--- src/rtl/pifo_dequeue_ctrl.sv ---
// Purpose: consumer-side dequeue engine for a register PIFO, with optional rank-as-timestamp shaping and a drain/discard flush FSM.
// Latency: pifo_remove is combinational from the PIFO head; a removed entry appears on m_valid/m_rank/m_meta the following cycle.
// Backpressure: a 2-entry output buffer absorbs m_ready stalls; removes stop when it is full, and m_ready never reaches pifo_remove combinationally.
//
// Ports:
//   clk, rst                  rising-edge clock, synchronous active-high reset
//   en, shaping_en            dequeue enable; shaping (release when rank <= now, serial-number compare)
//   time_tick                 advance the internal time counter by one
//   flush                     drain and discard the PIFO and output buffer
//   pifo_valid/rank/meta      current PIFO head (combinational view)
//   pifo_remove               single-cycle pop of the PIFO head
//   m_valid/m_ready/m_rank/m_meta  downstream valid/ready stream
//   now                       current time counter
//   busy, flush_done          flush in progress; one-cycle pulse when flush completes
//   deq_count, drop_count     downstream handshakes (wraps); flushed PIFO entries (saturates)

module pifo_dequeue_ctrl #(
    parameter int RANK_W = 16,
    parameter int META_W = 12,
    parameter int CNT_W  = 16
) (
    input  logic              clk,
    input  logic              rst,
    input  logic              en,
    input  logic              shaping_en,
    input  logic              time_tick,
    input  logic              flush,
    input  logic              pifo_valid,
    input  logic [RANK_W-1:0] pifo_rank,
    input  logic [META_W-1:0] pifo_meta,
    output logic              pifo_remove,
    output logic              m_valid,
    input  logic              m_ready,
    output logic [RANK_W-1:0] m_rank,
    output logic [META_W-1:0] m_meta,
    output logic [RANK_W-1:0] now,
    output logic              busy,
    output logic              flush_done,
    output logic [CNT_W-1:0]  deq_count,
    output logic [CNT_W-1:0]  drop_count
);

    typedef enum logic {
        ST_RUN   = 1'b0,
        ST_FLUSH = 1'b1
    } state_t;

    state_t state_q;
    state_t state_d;

    // Output buffer: head register drives the stream directly, tail holds the
    // second entry while the head is stalled.
    logic [1:0]        buf_count_q;
    logic [1:0]        buf_count_d;
    logic [RANK_W-1:0] head_rank_q;
    logic [RANK_W-1:0] head_rank_d;
    logic [META_W-1:0] head_meta_q;
    logic [META_W-1:0] head_meta_d;
    logic [RANK_W-1:0] tail_rank_q;
    logic [RANK_W-1:0] tail_rank_d;
    logic [META_W-1:0] tail_meta_q;
    logic [META_W-1:0] tail_meta_d;

    logic [RANK_W-1:0] now_q;
    logic              flush_done_q;
    logic              flush_done_d;
    logic [CNT_W-1:0]  deq_count_q;
    logic [CNT_W-1:0]  drop_count_q;

    logic [RANK_W-1:0] rank_diff;
    logic              eligible;
    logic              xfer;
    logic              remove;
    logic              drop;

    // Serial-number compare: the head is due when (rank - now) is zero or
    // negative in two's complement, which stays correct across counter wrap
    // as long as the distance is below half the rank space.
    assign rank_diff = pifo_rank - now_q;
    assign eligible  = ~shaping_en | (rank_diff == '0) | rank_diff[RANK_W-1];

    assign xfer = (buf_count_q != 2'd0) & m_ready;

    // ------------------------------------------------------------------
    // Next-state, remove and buffer control
    // ------------------------------------------------------------------
    always_comb begin
        state_d      = state_q;
        remove       = 1'b0;
        drop         = 1'b0;
        flush_done_d = 1'b0;
        buf_count_d  = buf_count_q;
        head_rank_d  = head_rank_q;
        head_meta_d  = head_meta_q;
        tail_rank_d  = tail_rank_q;
        tail_meta_d  = tail_meta_q;

        case (state_q)
            ST_RUN: begin
                if (flush) begin
                    // A transfer in this cycle still completes (counted via
                    // xfer); whatever is left in the buffer is discarded.
                    state_d     = ST_FLUSH;
                    buf_count_d = 2'd0;
                end else begin
                    // Full buffer blocks the remove; a pop this cycle does not
                    // reopen it, keeping m_ready out of the remove path.
                    remove = en & pifo_valid & eligible & (buf_count_q != 2'd2);
                    case (buf_count_q)
                        2'd0: begin
                            if (remove) begin
                                head_rank_d = pifo_rank;
                                head_meta_d = pifo_meta;
                                buf_count_d = 2'd1;
                            end
                        end
                        2'd1: begin
                            if (remove && xfer) begin
                                head_rank_d = pifo_rank;
                                head_meta_d = pifo_meta;
                            end else if (remove) begin
                                tail_rank_d = pifo_rank;
                                tail_meta_d = pifo_meta;
                                buf_count_d = 2'd2;
                            end else if (xfer) begin
                                buf_count_d = 2'd0;
                            end
                        end
                        default: begin
                            if (xfer) begin
                                head_rank_d = tail_rank_q;
                                head_meta_d = tail_meta_q;
                                buf_count_d = 2'd1;
                            end
                        end
                    endcase
                end
            end

            ST_FLUSH: begin
                // Pop everything regardless of en/eligibility; nothing is
                // buffered. The first empty head ends the flush.
                remove = pifo_valid;
                drop   = pifo_valid;
                if (!pifo_valid) begin
                    state_d      = ST_RUN;
                    flush_done_d = 1'b1;
                end
            end

            default: begin
                state_d     = ST_RUN;
                buf_count_d = 2'd0;
            end
        endcase
    end

    // ------------------------------------------------------------------
    // State register
    // ------------------------------------------------------------------
    always_ff @(posedge clk) begin
        if (rst) begin
            state_q      <= ST_RUN;
            flush_done_q <= 1'b0;
        end else begin
            state_q      <= state_d;
            flush_done_q <= flush_done_d;
        end
    end

    // ------------------------------------------------------------------
    // Output buffer
    // ------------------------------------------------------------------
    always_ff @(posedge clk) begin
        if (rst) begin
            buf_count_q <= 2'd0;
            head_rank_q <= '0;
            head_meta_q <= '0;
            tail_rank_q <= '0;
            tail_meta_q <= '0;
        end else begin
            buf_count_q <= buf_count_d;
            head_rank_q <= head_rank_d;
            head_meta_q <= head_meta_d;
            tail_rank_q <= tail_rank_d;
            tail_meta_q <= tail_meta_d;
        end
    end

    // ------------------------------------------------------------------
    // Time base and statistics
    // ------------------------------------------------------------------
    always_ff @(posedge clk) begin
        if (rst) begin
            now_q        <= '0;
            deq_count_q  <= '0;
            drop_count_q <= '0;
        end else begin
            if (time_tick) begin
                now_q <= now_q + RANK_W'(1);
            end
            if (xfer) begin
                deq_count_q <= deq_count_q + CNT_W'(1);
            end
            if (drop && (drop_count_q != '1)) begin
                drop_count_q <= drop_count_q + CNT_W'(1);
            end
        end
    end

    // No pops while reset is asserted, so the PIFO is never disturbed by an
    // engine whose state is being reinitialised.
    assign pifo_remove = remove & ~rst;

    assign m_valid    = (buf_count_q != 2'd0);
    assign m_rank     = head_rank_q;
    assign m_meta     = head_meta_q;
    assign now        = now_q;
    assign busy       = (state_q == ST_FLUSH);
    assign flush_done = flush_done_q;
    assign deq_count  = deq_count_q;
    assign drop_count = drop_count_q;

endmodule

--- config.mk ---
export PLATFORM = ihp-sg13g2
export DESIGN_NAME = pifo_dequeue_ctrl
export DESIGN_NICKNAME = d
export VERILOG_FILES = /design/src/rtl/pifo_dequeue_ctrl.sv
export SDC_FILE = /design/constraint.sdc
export NUM_CORES = 1
export LEC_CHECK = 0
export ABC_AREA = 0
export BUFFER_PORTS_ARGS = -buffer_cell sg13g2_buf_2
export CORE_ASPECT_RATIO = 2
export CORE_MARGIN = 24
export CORE_UTILIZATION = 55
export DETAILED_ROUTE_END_ITERATION = 12
export PLACE_DENSITY = 0.79
export SYNTH_ARGS = -nofsm -noshare
export SYNTH_HDL_FRONTEND = slang
export SYNTH_SLANG_ARGS = --single-unit
--- constraint.sdc ---
create_clock -name clk -period 2.6 [get_ports clk]
set_input_delay 0 -clock clk [delete_from_list [all_inputs] [get_ports clk]]
set_output_delay 0 -clock clk [all_outputs]
set_load 0.05 [all_outputs]
==> results.py <==
metrics = {
    "clock_network": {
        "cts_root_buf": "buf_8",
        "clock_latency_of_the_later_clocked_register_in_the_worst_skew_pair_ns": 0.30,
        "clk_pin_slew_ns": 0.03,
        "worst_case_clock_buffer_depth": 2,
        "tritoncts_num_sinks": 108,
        "inserted_clock_buffers": 17,
        "tritoncts": "done",
        "clock_tree.htree_level_count": 4,
    },
    "floorplan": {
        "die_h_um": 254,
        "die_w_um": 151,
        "top_level_ports": 116,
        "rows": 53,
        "floorplan.initialDensity": 0.567,
        "dieArea_um2": 38300,
        "coreArea_um2": 20600,
        "num_tap_cells": 0,
    },
    "timing": {
        "timing.final.max_slew_violations": 0,
        "timing.clock.skew_ns": 0.00925,
        "fin_crit_sh": 0.953,
        "worst_hold_slack_ns": 0.0584,
        "worstMarginPinSlew_ns": 0.338,
        "setup_viol": 0,
        "timing.slew.headroom": 0.865,
        "grt_setup_unrepaired": "true",
        "final_hold_viol_count": 0,
        "max_freq_mhz": 404,
        "post-route-min-period_ns": 2.48,
        "finalSetupTns_ns": 0,
        "fanout_violations": 1,
    },
    "synthesis": {
        "synth_seq_area_share": 0.454,
        "synth_comb_area_leader": "simple AND/OR/NAND/NOR gates",
        "syn_avg_cell_area_um2": 15.8,
        "post_synth_mux_area_share": 0.0498,
        "share_of_synthesized_cell_area_in_and_or_nand_and_nor_gates": 0.254,
        "syn_area_um2": 11700,
        "yosys.cell_types.count": 36,
        "yosys_warnings": 1,
        "area_fraction_in_compound_gates_after_synthesis": 0.105,
        "post_synthesis_sequential_element_count": 108,
        "count_of_mapped_cells_out_of_synthesis": 739,
        "yosys.area_share.xor_xnor": 0.0710,
        "postSynth.topFlopCell": "dfrbpq_1",
    },
    "cells_and_area": {
        "regArea_um2": 5290,
        "finish.net_count": 1069,
        "multi_input_comb_area_um2": 5600,
        "layout-drive-gt1-share": 0.146,
        "final.fill_count": 997,
        "postLayoutCoreUtil": 0.714,
        "flow.area_growth_from_synthesis_pct": 26.0,
        "antenna-diode-count": 0,
    },
    "worst_setup_path": {
        "worst_setup_path_start_kind": "flip-flop",
        "critical_path.max_fanout": 8,
        "timing.critical_path.cells": "nand2b_2, a221oi_1, o21ai_1, or4_1, a221oi_1, buf_2, mux2_1, o21ai_1, nor2_1, buf_1, o21ai_1, a21oi_1, dlygate4sd3_1",
        "critPathTopFamily": "compound AO/OA/AOI/OAI gates",
        "worst_r2r_startpoint": "now[8]",
        "cp_data_required_time_ns": 2.78,
        "worst_ep_arrival_time_ns": 2.66,
        "critPathMostFrequentCell": "o21ai_1",
        "worst_path_max_delay_cell": "dlygate4sd3_1",
        "worst-path-buf-inv": 3,
        "setup.reg_to_reg.worst_slack_ns": 0.12,
        "crit-reg2reg-capture": "tail_rank_q[15]",
        "setup.worst_path.end_class": "flip-flop",
        "criticalPathCategory": "flip-flop to flip-flop",
        "worstRegToRegCells": 13,
        "critical-path-max-stage-delay_ns": 0.38,
    },
    "grt": {
        "grt_first_pass_wirelength_mm": 37.3,
        "grt-ovfl-total": 0,
        "antenna_violations_before_repair": 0,
        "track_usage": 0.0855,
        "grt_max_degree": 17,
        "vias_in_the_first_global_route": 5565,
    },
    "power_and_ir_drop": {
        "power_switching_share": 0.164,
        "combPwrFrac": 0.071,
        "worst_ir_drop_vdd_uv": 4320,
        "power.switching_uw": 650,
        "pwr-share-seq": 0.576,
        "total_leakage_power_uw": 0.451,
        "cellPowerDensity_nw_per_um2": 270,
        "power_frac_clock": 0.353,
        "p_int_uw": 3320,
    },
    "outcome": {
        "result_of_the_run": "complete, but fails checks",
        "violated_checks": "max-fanout violations",
    },
    "drt": {
        "detail_route.wirelength_mm": 24.0,
        "first_iter_violations": 397,
        "drc_errors": 0,
        "ant_nets": 0,
        "first_pass_iters": 4,
        "viasPerCell": 5.52,
        "routed-via-count": 5714,
        "route.detailed.wl_per_inst_um": 23.2,
    },
    "placed_design": {
        "hpwl_mm": 18.4,
        "gp_congestion": 0.499,
        "numPortBuffers": 115,
    },
    "worst_hold_path": {
        "min_to": "m_rank[15]",
        "worstHoldPathType": "primary input to flip-flop",
        "hold-path-cell-count": 4,
        "hold_path_startpoint": "pifo_rank[15]",
    },
    "run": {
        "max_cap_violations": 0,
    },
}
synthesized netlist by cell type (7+ instances only):
master,number,area share
dfrbpq_1,108,0.45
nor2_1,76,0.047
a21oi_1,72,0.056
nand2_1,63,0.039
nor2b_1,50,0.039
o21ai_1,48,0.037
nand3_1,45,0.035
nand2b_1,41,0.032
mux2_1,32,0.050
xnor2_1,32,0.040
buf_1,29,0.018
xor2_1,25,0.031
inv_1,16,0.0075
nor3_1,15,0.012
buf_2,13,0.010
or2_1,9,0.0070
and2_1,8,0.0062
nand4_1,8,0.0075
nor4_1,7,0.0065
worst reg2reg max path: cells and delay by family (launching register included):
family                 cells  stage delay [ns]
AO/OA/AOI/OAI              6             0.85
multiplexers               1             0.18
buffers and inverters      3             0.70
flip-flops                 1             0.27
AND/OR/NAND/NOR            3             0.36
sequential cells by signal, indices dropped and copies added (netlist names):
register and cells:
buf_count_q 2, busy 1, deq_count 16, drop_count 16, flush_done 1, m_meta 12
m_rank 16, now 16, tail_meta_q 12, tail_rank_q 16
timing repair:
action | CTS | global route
hold buffers | 33 | 0
setup buffers | 0 | 12
gates resized for setup | 0 | 7
endpoints found under the hold margin | 40 | 0
setup endpoints to repair | 0 | 35
cell type report:
| type | instances | area share |
|---|---|---|
| clock inverters | 4 | 0.00148 |
| clock buffers | 17 | 0.0510 |
| multi-input cells | 559 | 0.381 |
| inverters | 16 | 0.00593 |
| repair buffers | 223 | 0.147 |
| flip-flops and latches | 108 | 0.360 |
| tie cells | 108 | 0.0533 |
cells by family after synthesis:
group	after synthesis
flops	108
buf+inv	71
mux	32
xor+xnor	57
other cells	1
simple gates	340
compound gates	130
how the worst max path moves through the flow:
stage / start / endpoint / slack [ns] / depth (start not counted)
after floorplan: now[0] / m_meta[10] / 0.33 / 16
after global placement: now[0] / m_meta[10] / 0.23 / 13
after detailed placement: now[0] / m_meta[8] / 0.17 / 13
after CTS: now[0] / tail_rank_q[15] / 0.05 / 13
after global routing: now[8] / tail_rank_q[15] / -0.02 / 13
final: now[8] / tail_rank_q[15] / 0.12 / 13
power by group through the flow:
| stage | registers, uW | clock network, uW | logic, uW |
|---|---|---|---|
| 2_1_floorplan | 2340 | 0 | 151 |
| 3_3_place_gp | 2310 | 0 | 240 |
| 3_5_place_dp | 2310 | 0 | 242 |
| 4_1_cts | 2290 | 1420 | 274 |
| 5_1_grt | 2290 | 1480 | 307 |
| 6_report | 2290 | 1400 | 282 |
per-layer routing:
metal | track usage | wire length [um] | share of wire
Metal2 | 0.237 | 14200 | 0.59
Metal3 | 0.115 | 9280 | 0.39
Metal4 | 0.00116 | 614 | 0.026
Metal5 | 0 | 0 | 0
per-stage QoR:
step / area (um2) / total power, uW / worst slack [ns] / cells
final: 14700 / 3970 / 0.123 / 1035
after CTS: 14600 / 3980 / 0.0515 / 1023
after global routing: 14700 / 4070 / -0.0244 / 1035
after global placement: 13300 / 2550 / 0.235 / 969
after detailed placement: 13300 / 2550 / 0.175 / 969
after floorplan: 12400 / 2490 / 0.326 / 846
layout by cell type (no fill, tap or decap), drive strengths merged:
cell type | synthesis | layout
nand2 | 63 | 63
nand3 | 45 | 45
inv | 16 | 20
a21oi | 73 | 73
dfrbpq | 108 | 108
and4 | 4 | 4
mux2 | 32 | 32
nor2 | 76 | 76
nand2b | 42 | 42
or2 | 9 | 9
nor2b | 51 | 51
xnor2 | 32 | 32
o21ai | 48 | 48
or3 | 1 | 1
dlygate4sd3 | 0 | 33
or4 | 3 | 3
nand3b | 2 | 2
tiehi | 1 | 108
a221oi | 5 | 5
nor3 | 15 | 15
buf | 55 | 207
nand4 | 8 | 8
and3 | 4 | 4
a21o | 3 | 3
a22oi | 1 | 1
xor2 | 25 | 25
and2 | 8 | 8
nor4 | 9 | 9
No activity file was read; power rests on OpenSTA's default activity.
